===== src/rtl/hsv_core_pkg.sv =====
// Shared types and helpers for the hsv_core flush path.
package hsv_core_pkg;

  typedef enum logic [1:0] {
    IDLE  = 2'd0,
    ENTER = 2'd1,
    HOLD  = 2'd2,
    EXIT  = 2'd3
  } flush_state_t;

  // Width of a counter that must be able to hold max_val itself.
  function automatic int cnt_width(input int max_val);
    return (max_val < 1) ? 1 : $clog2(max_val + 1);
  endfunction

endpackage


===== src/rtl/hsv_core_flush_ctrl.sv =====
// Flush sequencer: broadcasts flush_req, waits for every unit to enter and leave flush, then pulses a
// one-cycle fetch redirect. Triggers are refused (ready low) for the whole sequence.
module hsv_core_flush_ctrl
  import hsv_core_pkg::*;
#(
  parameter int          NUM_UNITS      = 5,
  parameter int          HOLD_CYCLES    = 2,
  parameter int          TIMEOUT_CYCLES = 64,
  parameter logic [31:0] RESET_PC       = 32'h0000_0000
) (
  input  logic                 clk_core,
  input  logic                 rst_core,
  input  logic                 trigger_valid_i,
  output logic                 trigger_ready_o,
  input  logic [31:0]          trigger_pc,
  output logic                 flush_req,
  input  logic [NUM_UNITS-1:0] flush_ack,
  output logic                 redirect_valid_o,
  output logic [31:0]          redirect_pc,
  output logic                 flushing_o,
  output logic                 timeout_o
);

  localparam int HW = cnt_width(HOLD_CYCLES);
  localparam int WW = cnt_width(TIMEOUT_CYCLES);

  flush_state_t  state_q, state_d;
  logic [HW-1:0] hold_cnt_q, hold_cnt_d;
  logic [WW-1:0] wait_cnt_q, wait_cnt_d;
  logic [31:0]   pc_q, pc_d;
  logic          redir_q, redir_d;
  logic          timeout_q, timeout_d;

  // Reset lands in ENTER so the post-reset flush runs without a trigger.
  always_ff @(posedge clk_core) begin
    if (rst_core) begin
      state_q    <= ENTER;
      hold_cnt_q <= '0;
      wait_cnt_q <= '0;
      pc_q       <= RESET_PC;
      redir_q    <= 1'b0;
      timeout_q  <= 1'b0;
    end else begin
      state_q    <= state_d;
      hold_cnt_q <= hold_cnt_d;
      wait_cnt_q <= wait_cnt_d;
      pc_q       <= pc_d;
      redir_q    <= redir_d;
      timeout_q  <= timeout_d;
    end
  end

  always_comb begin
    state_d    = state_q;
    hold_cnt_d = hold_cnt_q;
    pc_d       = pc_q;
    redir_d    = 1'b0;
    case (state_q)
      IDLE: begin
        if (trigger_valid_i) begin
          pc_d    = trigger_pc;
          state_d = ENTER;
        end
      end
      ENTER: begin
        if (&flush_ack) begin
          hold_cnt_d = HW'(HOLD_CYCLES - 1);
          state_d    = HOLD;
        end
      end
      HOLD: begin
        if (hold_cnt_q == '0) state_d = EXIT;
        else hold_cnt_d = hold_cnt_q - HW'(1);
      end
      EXIT: begin
        if (~|flush_ack) begin
          state_d = IDLE;
          redir_d = 1'b1;
        end
      end
      default: state_d = ENTER;
    endcase

    // Wait counter only measures the handshake phases; it never forces an exit.
    if (state_d != state_q) begin
      wait_cnt_d = '0;
    end else if ((state_q == ENTER || state_q == EXIT) && wait_cnt_q != WW'(TIMEOUT_CYCLES)) begin
      wait_cnt_d = wait_cnt_q + WW'(1);
    end else begin
      wait_cnt_d = wait_cnt_q;
    end
    timeout_d = timeout_q | (wait_cnt_d == WW'(TIMEOUT_CYCLES));
  end

  always_comb begin
    flush_req        = (state_q == ENTER) || (state_q == HOLD);
    trigger_ready_o  = (state_q == IDLE);
    flushing_o       = (state_q != IDLE);
    redirect_valid_o = redir_q;
    redirect_pc      = pc_q;
    timeout_o        = timeout_q;
  end

endmodule


===== config.mk =====
export PLATFORM = ihp-sg13g2
export DESIGN_NAME = hsv_core_flush_ctrl
export DESIGN_NICKNAME = d
export VERILOG_FILES = /design/src/rtl/hsv_core_pkg.sv /design/src/rtl/hsv_core_flush_ctrl.sv
export SDC_FILE = /design/constraint.sdc
export NUM_CORES = 1
export LEC_CHECK = 0
export BUFFER_PORTS_ARGS = -buffer_cell sg13g2_buf_2
export CAP_MARGIN = 20
export CORE_MARGIN = 24
export CORE_UTILIZATION = 52
export CTS_BUF_LIST = sg13g2_buf_4
export CTS_CLUSTER_DIAMETER = 150
export DETAILED_ROUTE_END_ITERATION = 8
export PLACE_DENSITY = 0.86
export SLEW_MARGIN = 20
export SYNTH_ARGS = -nofsm -noshare
export SYNTH_HDL_FRONTEND = slang
export SYNTH_SLANG_ARGS = --single-unit

===== constraint.sdc =====
create_clock -name clk_core -period 1.6 [get_ports clk_core]
set_clock_uncertainty 0.1 [all_clocks]
set_input_delay 0.32 -clock clk_core [delete_from_list [all_inputs] [get_ports clk_core]]
set_output_delay 0.32 -clock clk_core [all_outputs]
set_load 0.02 [all_outputs]

==> results of run 1 <==
-- metal layers --
layer	vias to the layer above	global-route usage	part of all wire
Metal5	-	0	0
Metal1	1004	-	-
Metal2	744	0.169	0.59
Metal4	0	0.000258	0.011
Metal3	20	0.0868	0.40
-- cell type report --
class	instances	area (µm²)	share of cell area
timing repair buffer	95	827	0.166
sequential	45	2200	0.443
multi-input combinational	162	1440	0.291
clock inverter	3	16.3	0.00328
inverter	4	21.8	0.00438
tie	45	327	0.0657
clock buffer	9	131	0.0263
-- path summary, 6_finish.rpt --
kind	slack [ps]	to
setup reg to reg	320	redirect_pc[3]
hold reg to reg	190	timeout_o
setup / recovery	230	flush_req
hold / removal	150	redirect_pc[23]
-- power by group --
part	switching, µW	internal, µW
Clock	244	212
Combinational	75.4	62.7
Sequential	12.3	1540
Total	332	1820
-- worst reg2reg max path, stage delays in order (launching register included) --
cell,delay [ps]
dfrbpq_1,240
nor2_1,200
and2_1,240
buf_1,210
nand2_1,100
a21oi_1,70
-- flip-flops by register name, summed over array words and instances (netlist names) --
signal            flops
state_q               2
timeout_o             1
redirect_valid_o      1
wait_cnt_q            7
hold_cnt_q            2
redirect_pc          32
-- cells in the mapped netlist, types with 2 or more instances --
cell type / count
nand3_1: 2
and4_1: 3
nor2b_1: 3
nand2_2: 2
inv_1: 4
or3_1: 2
buf_1: 7
nor2_1: 8
dfrbpq_1: 45
a21oi_1: 38
a22oi_1: 3
o21ai_1: 4
nor3_1: 2
buf_8: 4
xor2_1: 3
and2_1: 8
nand2_1: 69
buf_4: 2
nand2b_1: 3
xnor2_1: 4
-- kinds of logic (layout without fill, tap and decap cells) --
kind of cell              Yosys count  after routing  synth area share
muxes                               1              1           0.00511
AOI/OAI and AO/OA                  45             45             0.106
other                               1             45           0.00186
DFF                                45             45             0.564
and+or+nand+nor                   109            109             0.233
buffers and inverters              19            111            0.0641
xor gates and xnor gates            7              7            0.0260
-- layout by cell type, fill, tap and decap left out, drive strengths merged --
| master | n |
|---|---|
| nand3 | 2 |
| nor2b | 4 |
| a22oi | 3 |
| tiehi | 45 |
| and3 | 1 |
| nor4 | 2 |
| nand4 | 1 |
| xor2 | 3 |
| and4 | 4 |
| a21oi | 38 |
| mux2 | 1 |
| nand2 | 71 |
| inv | 7 |
| nor2 | 8 |
| xnor2 | 4 |
| o21ai | 4 |
| nand2b | 3 |
| nor3 | 2 |
| and2 | 8 |
| or2 | 1 |
| buf | 104 |
| or3 | 2 |
| dfrbpq | 45 |
-- per-stage QoR --
step / instances / utilization / setup slack (ps) / hold WS [ps] / instance area, µm²
6_report: 363 / 0.692 / 225 / 154 / 4970
5_1_grt: 363 / 0.692 / 123 / 130 / 4970
4_1_cts: 363 / 0.692 / 227 / 147 / 4970
3_5_place_dp: 351 / 0.671 / 306 / 181 / 4820
3_3_place_gp: 351 / 0.671 / 333 / 178 / 4820
2_1_floorplan: 271 / - / 453 / 171 / 4230
==> results.json, run 1 <==
{
  "firstDrtPassIters": 4,
  "power_uw": 2150,
  "cp-end-kind": "output port",
  "wl_mm": 7.97,
  "synth_cell_type_count": 31,
  "route.metal3.wl_mm": 3.18,
  "cp-start-kind": "flip-flop",
  "grt_max_degree": 9,
  "clockBufferDepth": 2,
  "fmax_mhz": 728,
  "ys_top_cells_by_area": "dfrbpq_1 (56%), nand2_1 (13%), a21oi_1 (8.8%), buf_8 (2.4%), and2_1 (1.9%)",
  "startpoint": "state_q[0]",
  "grt_pass1_wl_mm": 12.0,
  "antenna_found_initial": 0,
  "final_layout_size_suffix_gt1_frac": 0.253,
  "clk_latency_ps": 220,
  "path_class": "flip-flop to output port",
  "cap_violations": 0,
  "setup_violations": 0,
  "avgViaCountPerCell": 4.87,
  "status": "finished clean",
  "syn_area_um2": 3910,
  "die_h_um": 135,
  "crit_buf_inv": 2,
  "min_delay_path_depth": 3,
  "cts_tree": "built",
  "drt_iter0_markers": 87,
  "power.density_nw_per_um2": 433,
  "path_cells": "buf_1 -> nand2b_1 -> nand2_1 -> buf_2",
  "htree_levels": 3,
  "synth_ff_type": "dfrbpq_1",
  "drt-metal2-wl_mm": 4.70,
  "cpPeakStageDelay_ps": 250,
  "max_slew_margin": 0.918,
  "gr-total-overflow": 0,
  "path_clk_slew_ps": 50,
  "yosysTopAreaCell": "dfrbpq_1",
  "final_antenna_net_count": 0,
  "max_slew.worst_pin.slew_ps": 205,
  "hp-class": "input port to flip-flop",
  "synth_top_area_frac": 0.564,
  "cts-root-buf": "buf_4",
  "dp_hpwl_mm": 6.59,
  "remaining_drc_errors": 0,
  "reg2reg_from": "state_q[0]",
  "taps": 0,
  "hold_buffers": 0,
  "peakVddDrop_v": 0.00313,
  "std_cell_rows": 22,
  "path_depth": 4,
  "r2r_cells": 5,
  "worstHoldStart": "trigger_pc[23]",
  "slowest_stage": "dfrbpq_1",
  "final_hold_viol_count": 0,
  "path_delay_family": "buffers and inverters",
  "core_area_um2": 7190,
  "numCtsBuffers": 9,
  "drv_fanout": 0,
  "rsz0062_at_grt": "false",
  "wl_metal4_um": 86,
  "clock_sinks": 45,
  "required_ps": 1180,
  "insertedDiodeCount": 0,
  "globalplace.congestion": 0.558,
  "cp.arrival_ps": 950,
  "synth-seq-cells": 45,
  "final_max_slew_viol_count": 0,
  "path_max_fanout": 7,
  "ios": 77,
  "port_buffers": 76,
  "die_area_um2": 18100,
  "synth-seq-area-share": 0.564,
  "syn_inst": 227,
  "cts_setup_buffers": 0,
  "avgSynthCellArea_um2": 17.2,
  "dr_total_vias": 1768,
  "area_growth_pct": 27.3,
  "avgRoutedWirePerCell_um": 22.0,
  "initial_core_util": 0.544,
  "track_usage": 0.0616,
  "post-route-period-util": 0.859,
  "fin_nets": 402,
  "leakagePower_uw": 0.157,
  "finalCriticalPeriod_ps": 1370,
  "fin_setup_tns_ps": 0,
  "fillers": 378,
  "postCtsResizedCells": 0,
  "first_global_vias": 1875,
  "ys_warn_count": 1,
  "fp.dieW_um": 135
}
(Power assumes the default switching activity.)
==> run 2: changes to the inputs <==
--- a/config.mk
+++ b/config.mk
@@ -13,6 +13,7 @@
 export CTS_CLUSTER_DIAMETER = 150
 export DETAILED_ROUTE_END_ITERATION = 8
 export PLACE_DENSITY = 0.86
+export REMOVE_ABC_BUFFERS = 1
 export SLEW_MARGIN = 20
 export SYNTH_ARGS = -nofsm -noshare
 export SYNTH_HDL_FRONTEND = slang
==> run 2 against run 1 <==
Against the previous run:
- sequential cell count is the same
- clock-buffer cell count is the same
- sequential power is essentially flat
- critical endpoint unchanged
- first-iteration DRC count grew 46%
==> results.json, run 2 (synthesis results as in run 1) <==
{
  "status": "finished clean",
  "port_buffers": 76,
  "avgViaCountPerCell": 4.95,
  "grt_max_degree": 9,
  "cap_violations": 0,
  "wl_mm": 7.90,
  "clk_latency_ps": 230,
  "final_layout_size_suffix_gt1_frac": 0.258,
  "drt-metal2-wl_mm": 4.11,
  "setup_violations": 0,
  "leakagePower_uw": 0.160,
  "cts_tree": "built",
  "cp-end-kind": "output port",
  "die_h_um": 135,
  "drv_fanout": 0,
  "fin_setup_tns_ps": 0,
  "path_max_fanout": 7,
  "cts-root-buf": "buf_4",
  "gr-usage-metal3": 0.100,
  "remaining_drc_errors": 0,
  "ios": 77,
  "worst_slack_ps": 240,
  "fin_nets": 400,
  "gr-total-overflow": 0,
  "peakVddDrop_v": 0.0100,
  "cpPeakStageDelay_ps": 240,
  "power.density_nw_per_um2": 434,
  "post-place-ws_ps": 303,
  "rrSetupSlack_ps": 300,
  "path_clk_slew_ps": 50,
  "clock_sinks": 45,
  "core_area_um2": 7190,
  "fillers": 372,
  "post-route-period-util": 0.850,
  "route.metal3.wl_mm": 3.75,
  "cts_setup_buffers": 0,
  "fmax_mhz": 735,
  "drt_iter0_markers": 127,
  "path_class": "flip-flop to output port",
  "metal4_usage": 0,
  "antenna_found_initial": 0,
  "globalRoutemetal2Util": 0.149,
  "avgRoutedWirePerCell_um": 21.9,
  "dr_total_vias": 1788,
  "numCtsBuffers": 9,
  "cp.arrival_ps": 940,
  "die_area_um2": 18100,
  "rsz0062_at_grt": "false",
  "required_ps": 1180,
  "path_cells": "buf_1 -> nand2b_1 -> nand2_1 -> buf_2",
  "first_global_vias": 1872,
  "fp.dieW_um": 135,
  "final_common_cell": "buf_2",
  "cp-start-kind": "flip-flop",
  "gr-max-usage-layer": "Metal2",
  "insertedDiodeCount": 0,
  "largest_reg_flops": 32,
  "wl_metal4_um": 44,
  "initial_core_util": 0.544,
  "final_max_slew_viol_count": 0,
  "postCtsResizedCells": 0,
  "finalCriticalPeriod_ps": 1360,
  "layout_common_cells": "buf_2 (77), nand2_1 (69), dfrbpq_1 (45), tiehi (45), a21oi_1 (38)",
  "htree_levels": 3,
  "max_slew_margin": 0.921,
  "grt_pass1_wl_mm": 12.1,
  "final_antenna_net_count": 0,
  "slowest_stage": "dfrbpq_1",
  "globalplace.congestion": 0.582,
  "firstDrtPassIters": 4,
  "dp_hpwl_mm": 6.62,
  "hp-class": "input port to flip-flop",
  "std_cell_rows": 22,
  "hold_buffers": 0,
  "max_slew.worst_pin.slew_ps": 197,
  "final_hold_viol_count": 0,
  "clockBufferDepth": 2,
  "taps": 0,
  "area_growth_pct": 26.9,
  "track_usage": 0.0611
}
-- run 2: layout make-up --
type / count / area (µm²) / area share
multi-input cells: 162 / 1440 / 0.291
tie cells: 45 / 327 / 0.0659
flip-flops and latches: 45 / 2200 / 0.445
repair buffers: 93 / 815 / 0.164
clock buffers: 9 / 131 / 0.0263
inverters: 4 / 21.8 / 0.00439
clock inverters: 3 / 16.3 / 0.00329
-- run 2: critical path, delay by kind of cell, from the launching register on --
kind,cells,cell delay [ps]
and+or+nand+nor,2,200
buffers and inverters,2,270
DFF,1,240
-- run 2: final timing paths --
path	startpoint	to	cells after the start
max	state_q[0]	flush_req	4
min	trigger_pc[18]	redirect_pc[18]	3
max reg2reg	state_q[0]	redirect_pc[8]	6
min reg2reg	redirect_pc[1]	redirect_pc[1]	2
-- run 2: per-layer routing --
layer   vias up  part of all wire
Metal5        -                 0
Metal2      776              0.52
Metal4        0            0.0056
Metal1     1002                 -
Metal3       10              0.47
-- run 2: through the flow --
step	cell area, µm²	util	std cells	hold slack [ps]	total power (µW)
3_3_place_gp	4810	0.670	349	183	1710
5_1_grt	4960	0.690	361	141	2220
2_1_floorplan	4000	-	256	170	1640
4_1_cts	4960	0.690	361	149	2160
6_report	4960	0.690	361	155	2150
3_5_place_dp	4810	0.670	349	187	1710
-- run 2: power breakdown --
part | switching, µW | internal (µW) | total, µW
Combinational | 74.9 | 62.7 | 138
Sequential | 12.3 | 1540 | 1560
Clock | 243 | 212 | 456
==> run 3: changes to the inputs <==
--- a/config.mk
+++ b/config.mk
@@ -5,16 +5,18 @@
 export SDC_FILE = /design/constraint.sdc
 export NUM_CORES = 1
 export LEC_CHECK = 0
+export ABC_AREA = 1
 export BUFFER_PORTS_ARGS = -buffer_cell sg13g2_buf_2
 export CAP_MARGIN = 20
-export CORE_MARGIN = 24
+export CORE_MARGIN = 20
 export CORE_UTILIZATION = 52
 export CTS_BUF_LIST = sg13g2_buf_4
 export CTS_CLUSTER_DIAMETER = 150
 export DETAILED_ROUTE_END_ITERATION = 8
-export PLACE_DENSITY = 0.86
+export PLACE_DENSITY = 0.87
 export REMOVE_ABC_BUFFERS = 1
 export SLEW_MARGIN = 20
 export SYNTH_ARGS = -nofsm -noshare
 export SYNTH_HDL_FRONTEND = slang
 export SYNTH_SLANG_ARGS = --single-unit
+export TNS_END_PERCENT = 10
==> run 3 against run 2 <==
Against the previous run:
- final area rose by 0.62%
- area after synthesis fell by 3.4%
- largest power group unchanged
- critical path type is now flip-flop to flip-flop
- synthesized cell count rose by 7.5%
- via count rose by 6.0%
- highest routed layer unchanged
- critical path depth rose by 4
- die area fell by 14%
==> results.json, run 3 <==
{
  "clockBufferDepth": 2,
  "path_class": "flip-flop to flip-flop",
  "grt_pass1_wl_mm": 12.2,
  "crit_top_cell": "buf_1",
  "track_usage": 0.0719,
  "synth_cell_type_count": 19,
  "post-route-period-util": 0.890,
  "std_cell_rows": 21,
  "remaining_drc_errors": 0,
  "synth-seq-area-share": 0.584,
  "cts_setup_buffers": 0,
  "taps": 0,
  "fin_setup_tns_ps": 0,
  "die_area_um2": 15700,
  "wl_mm": 7.82,
  "status": "finished clean",
  "insertedDiodeCount": 0,
  "antenna_found_initial": 0,
  "instances_no_fill": 384,
  "cts_tree": "built",
  "cp.arrival_ps": 1430,
  "cpPeakStageDelay_ps": 230,
  "numCtsBuffers": 9,
  "p_clk_frac": 0.205,
  "cap_violations": 0,
  "path_delay_family": "buffers and inverters",
  "firstDrtPassIters": 4,
  "fin_area_um2": 4990,
  "die_h_um": 125,
  "ios": 77,
  "fin_util": 0.740,
  "path_cells": "nor2_1 -> inv_1 -> nor2b_1 -> buf_2 -> buf_1 -> buf_1 -> o21ai_1 -> a21oi_1",
  "avgRoutedWirePerCell_um": 20.4,
  "comb_power_share": 0.081,
  "synth-seq-cells": 45,
  "path_max_fanout": 8,
  "cp-start-kind": "flip-flop",
  "drv_fanout": 0,
  "place_area_um2": 4840,
  "clk_latency_ps": 230,
  "largest_reg_flops": 32,
  "max_slew.worst_pin.slew_ps": 174,
  "fin_nets": 423,
  "power.internal_uw": 1850,
  "fmax_mhz": 702,
  "final_antenna_net_count": 0,
  "power.density_nw_per_um2": 442,
  "power.switching_uw": 358,
  "rsz0062_at_grt": "false",
  "synth_ff_type": "dfrbpq_1",
  "final_max_slew_viol_count": 0,
  "setup_violations": 0,
  "grt_max_degree": 9,
  "dr_total_vias": 1896,
  "syn_inst": 244,
  "core_area_um2": 6740,
  "port_buffers": 76,
  "first_global_vias": 1972,
  "clock_sinks": 45,
  "cts-root-buf": "buf_4",
  "final_layout_size_suffix_gt1_frac": 0.234,
  "globalplace.congestion": 0.569,
  "final_common_cell": "buf_2",
  "yosysTopAreaCell": "dfrbpq_1",
  "htree_levels": 3,
  "slowest_stage": "dfrbpq_1",
  "required_ps": 1610,
  "drt_iter0_markers": 75,
  "leakagePower_uw": 0.136,
  "crit_buf_inv": 4,
  "sw_frac_of_total": 0.162,
  "seqPwrFrac": 0.714,
  "area_growth_pct": 32.2,
  "finalCriticalPeriod_ps": 1420,
  "avgSynthCellArea_um2": 15.5,
  "final_hold_viol_count": 0,
  "gr-total-overflow": 0,
  "syn_area_um2": 3770,
  "layout_common_cells": "buf_2 (78), inv_1 (54), dfrbpq_1 (45), tiehi (45)",
  "peakVddDrop_v": 0.00790,
  "dp_hpwl_mm": 6.59,
  "path_clk_slew_ps": 50,
  "initial_core_util": 0.560,
  "yosysMostFrequentCell": "inv_1",
  "hold_buffers": 0,
  "synth_top_area_frac": 0.584,
  "ys_top_cells_by_count": "inv_1 (51), dfrbpq_1 (45), a21oi_1 (34), o21ai_1 (34), nand2_1 (22)",
  "postCtsResizedCells": 0,
  "max_slew_margin": 0.931,
  "ys_top_cells_by_area": "dfrbpq_1 (58%), a21oi_1 (8.2%), o21ai_1 (8.2%), inv_1 (7.4%), nand2_1 (4.2%)",
  "hp-class": "input port to flip-flop",
  "cp-end-kind": "flip-flop",
  "fp.dieW_um": 125,
  "avgViaCountPerCell": 4.94,
  "ys_warn_count": 1,
  "post-place-cells": 372
}
==> run 3: worst register-to-register path, stage delays in order (launching register included) <==
cell	delay (ps)
dfrbpq_1	230
nor2_1	100
inv_1	50
nor2b_1	150
buf_2	160
buf_1	160
buf_1	190
o21ai_1	90
a21oi_1	70
==> run 3: worst paths after layout <==
| kind | slack [ps] | to | cells past startpoint | start |
|---|---|---|---|---|
| worst max-delay path | 180 | redirect_pc[28] | 8 | state_q[0] |
| worst max register to register | 180 | redirect_pc[28] | 8 | state_q[0] |
| worst min register to register | 190 | hold_cnt_q[1] | 2 | hold_cnt_q[1] |
| worst min-delay path | 140 | hold_cnt_q[0] | 2 | rst_core |
==> run 3: power groups by stage <==
stage / Combinational (µW) / Clock, µW / Sequential (µW)
floorplan: 83.0 / 0 / 1600
global placement: 171 / 0 / 1590
detailed placement: 175 / 0 / 1600
CTS: 176 / 466 / 1580
global route: 199 / 509 / 1580
finish: 178 / 453 / 1570
==> run 3: cell type report <==
type	count	area, µm²
clock buffers	9	131
clock inverters	3	16.3
fillers	321	1750
inverters	51	278
multi-input cells	136	1200
flip-flops and latches	45	2200
tie cells	45	327
repair buffers	95	831
==> run 3: through the flow <==
stage               worst slack [ps]  hold WS (ps)  total power (µW)
finish                           176           143              2210
global route                    15.0           124              2280
CTS                              182           133              2220
detailed placement               174           177              1770
global placement                 196           171              1760
floorplan                      -1170           157              1690
==> run 3: kinds of logic (layout without fill, tap and decap cells) <==
group | after synthesis | in the layout | synth area share
AOI/OAI and AO/OA | 68 | 68 | 0.163
and+or+nand+nor | 66 | 66 | 0.148
buffers and inverters | 62 | 158 | 0.0952
DFF | 45 | 45 | 0.584
other | 1 | 45 | 0.00192
xor gates and xnor gates | 2 | 2 | 0.00769
==> run 3: layer usage <==
metal / vias up / wire length, µm / global-route usage
Metal5: - / 0 / 0
Metal4: 0 / 182 / 0
Metal3: 41 / 3160 / 0.104
Metal2: 814 / 4490 / 0.195
Metal1: 1041 / - / -
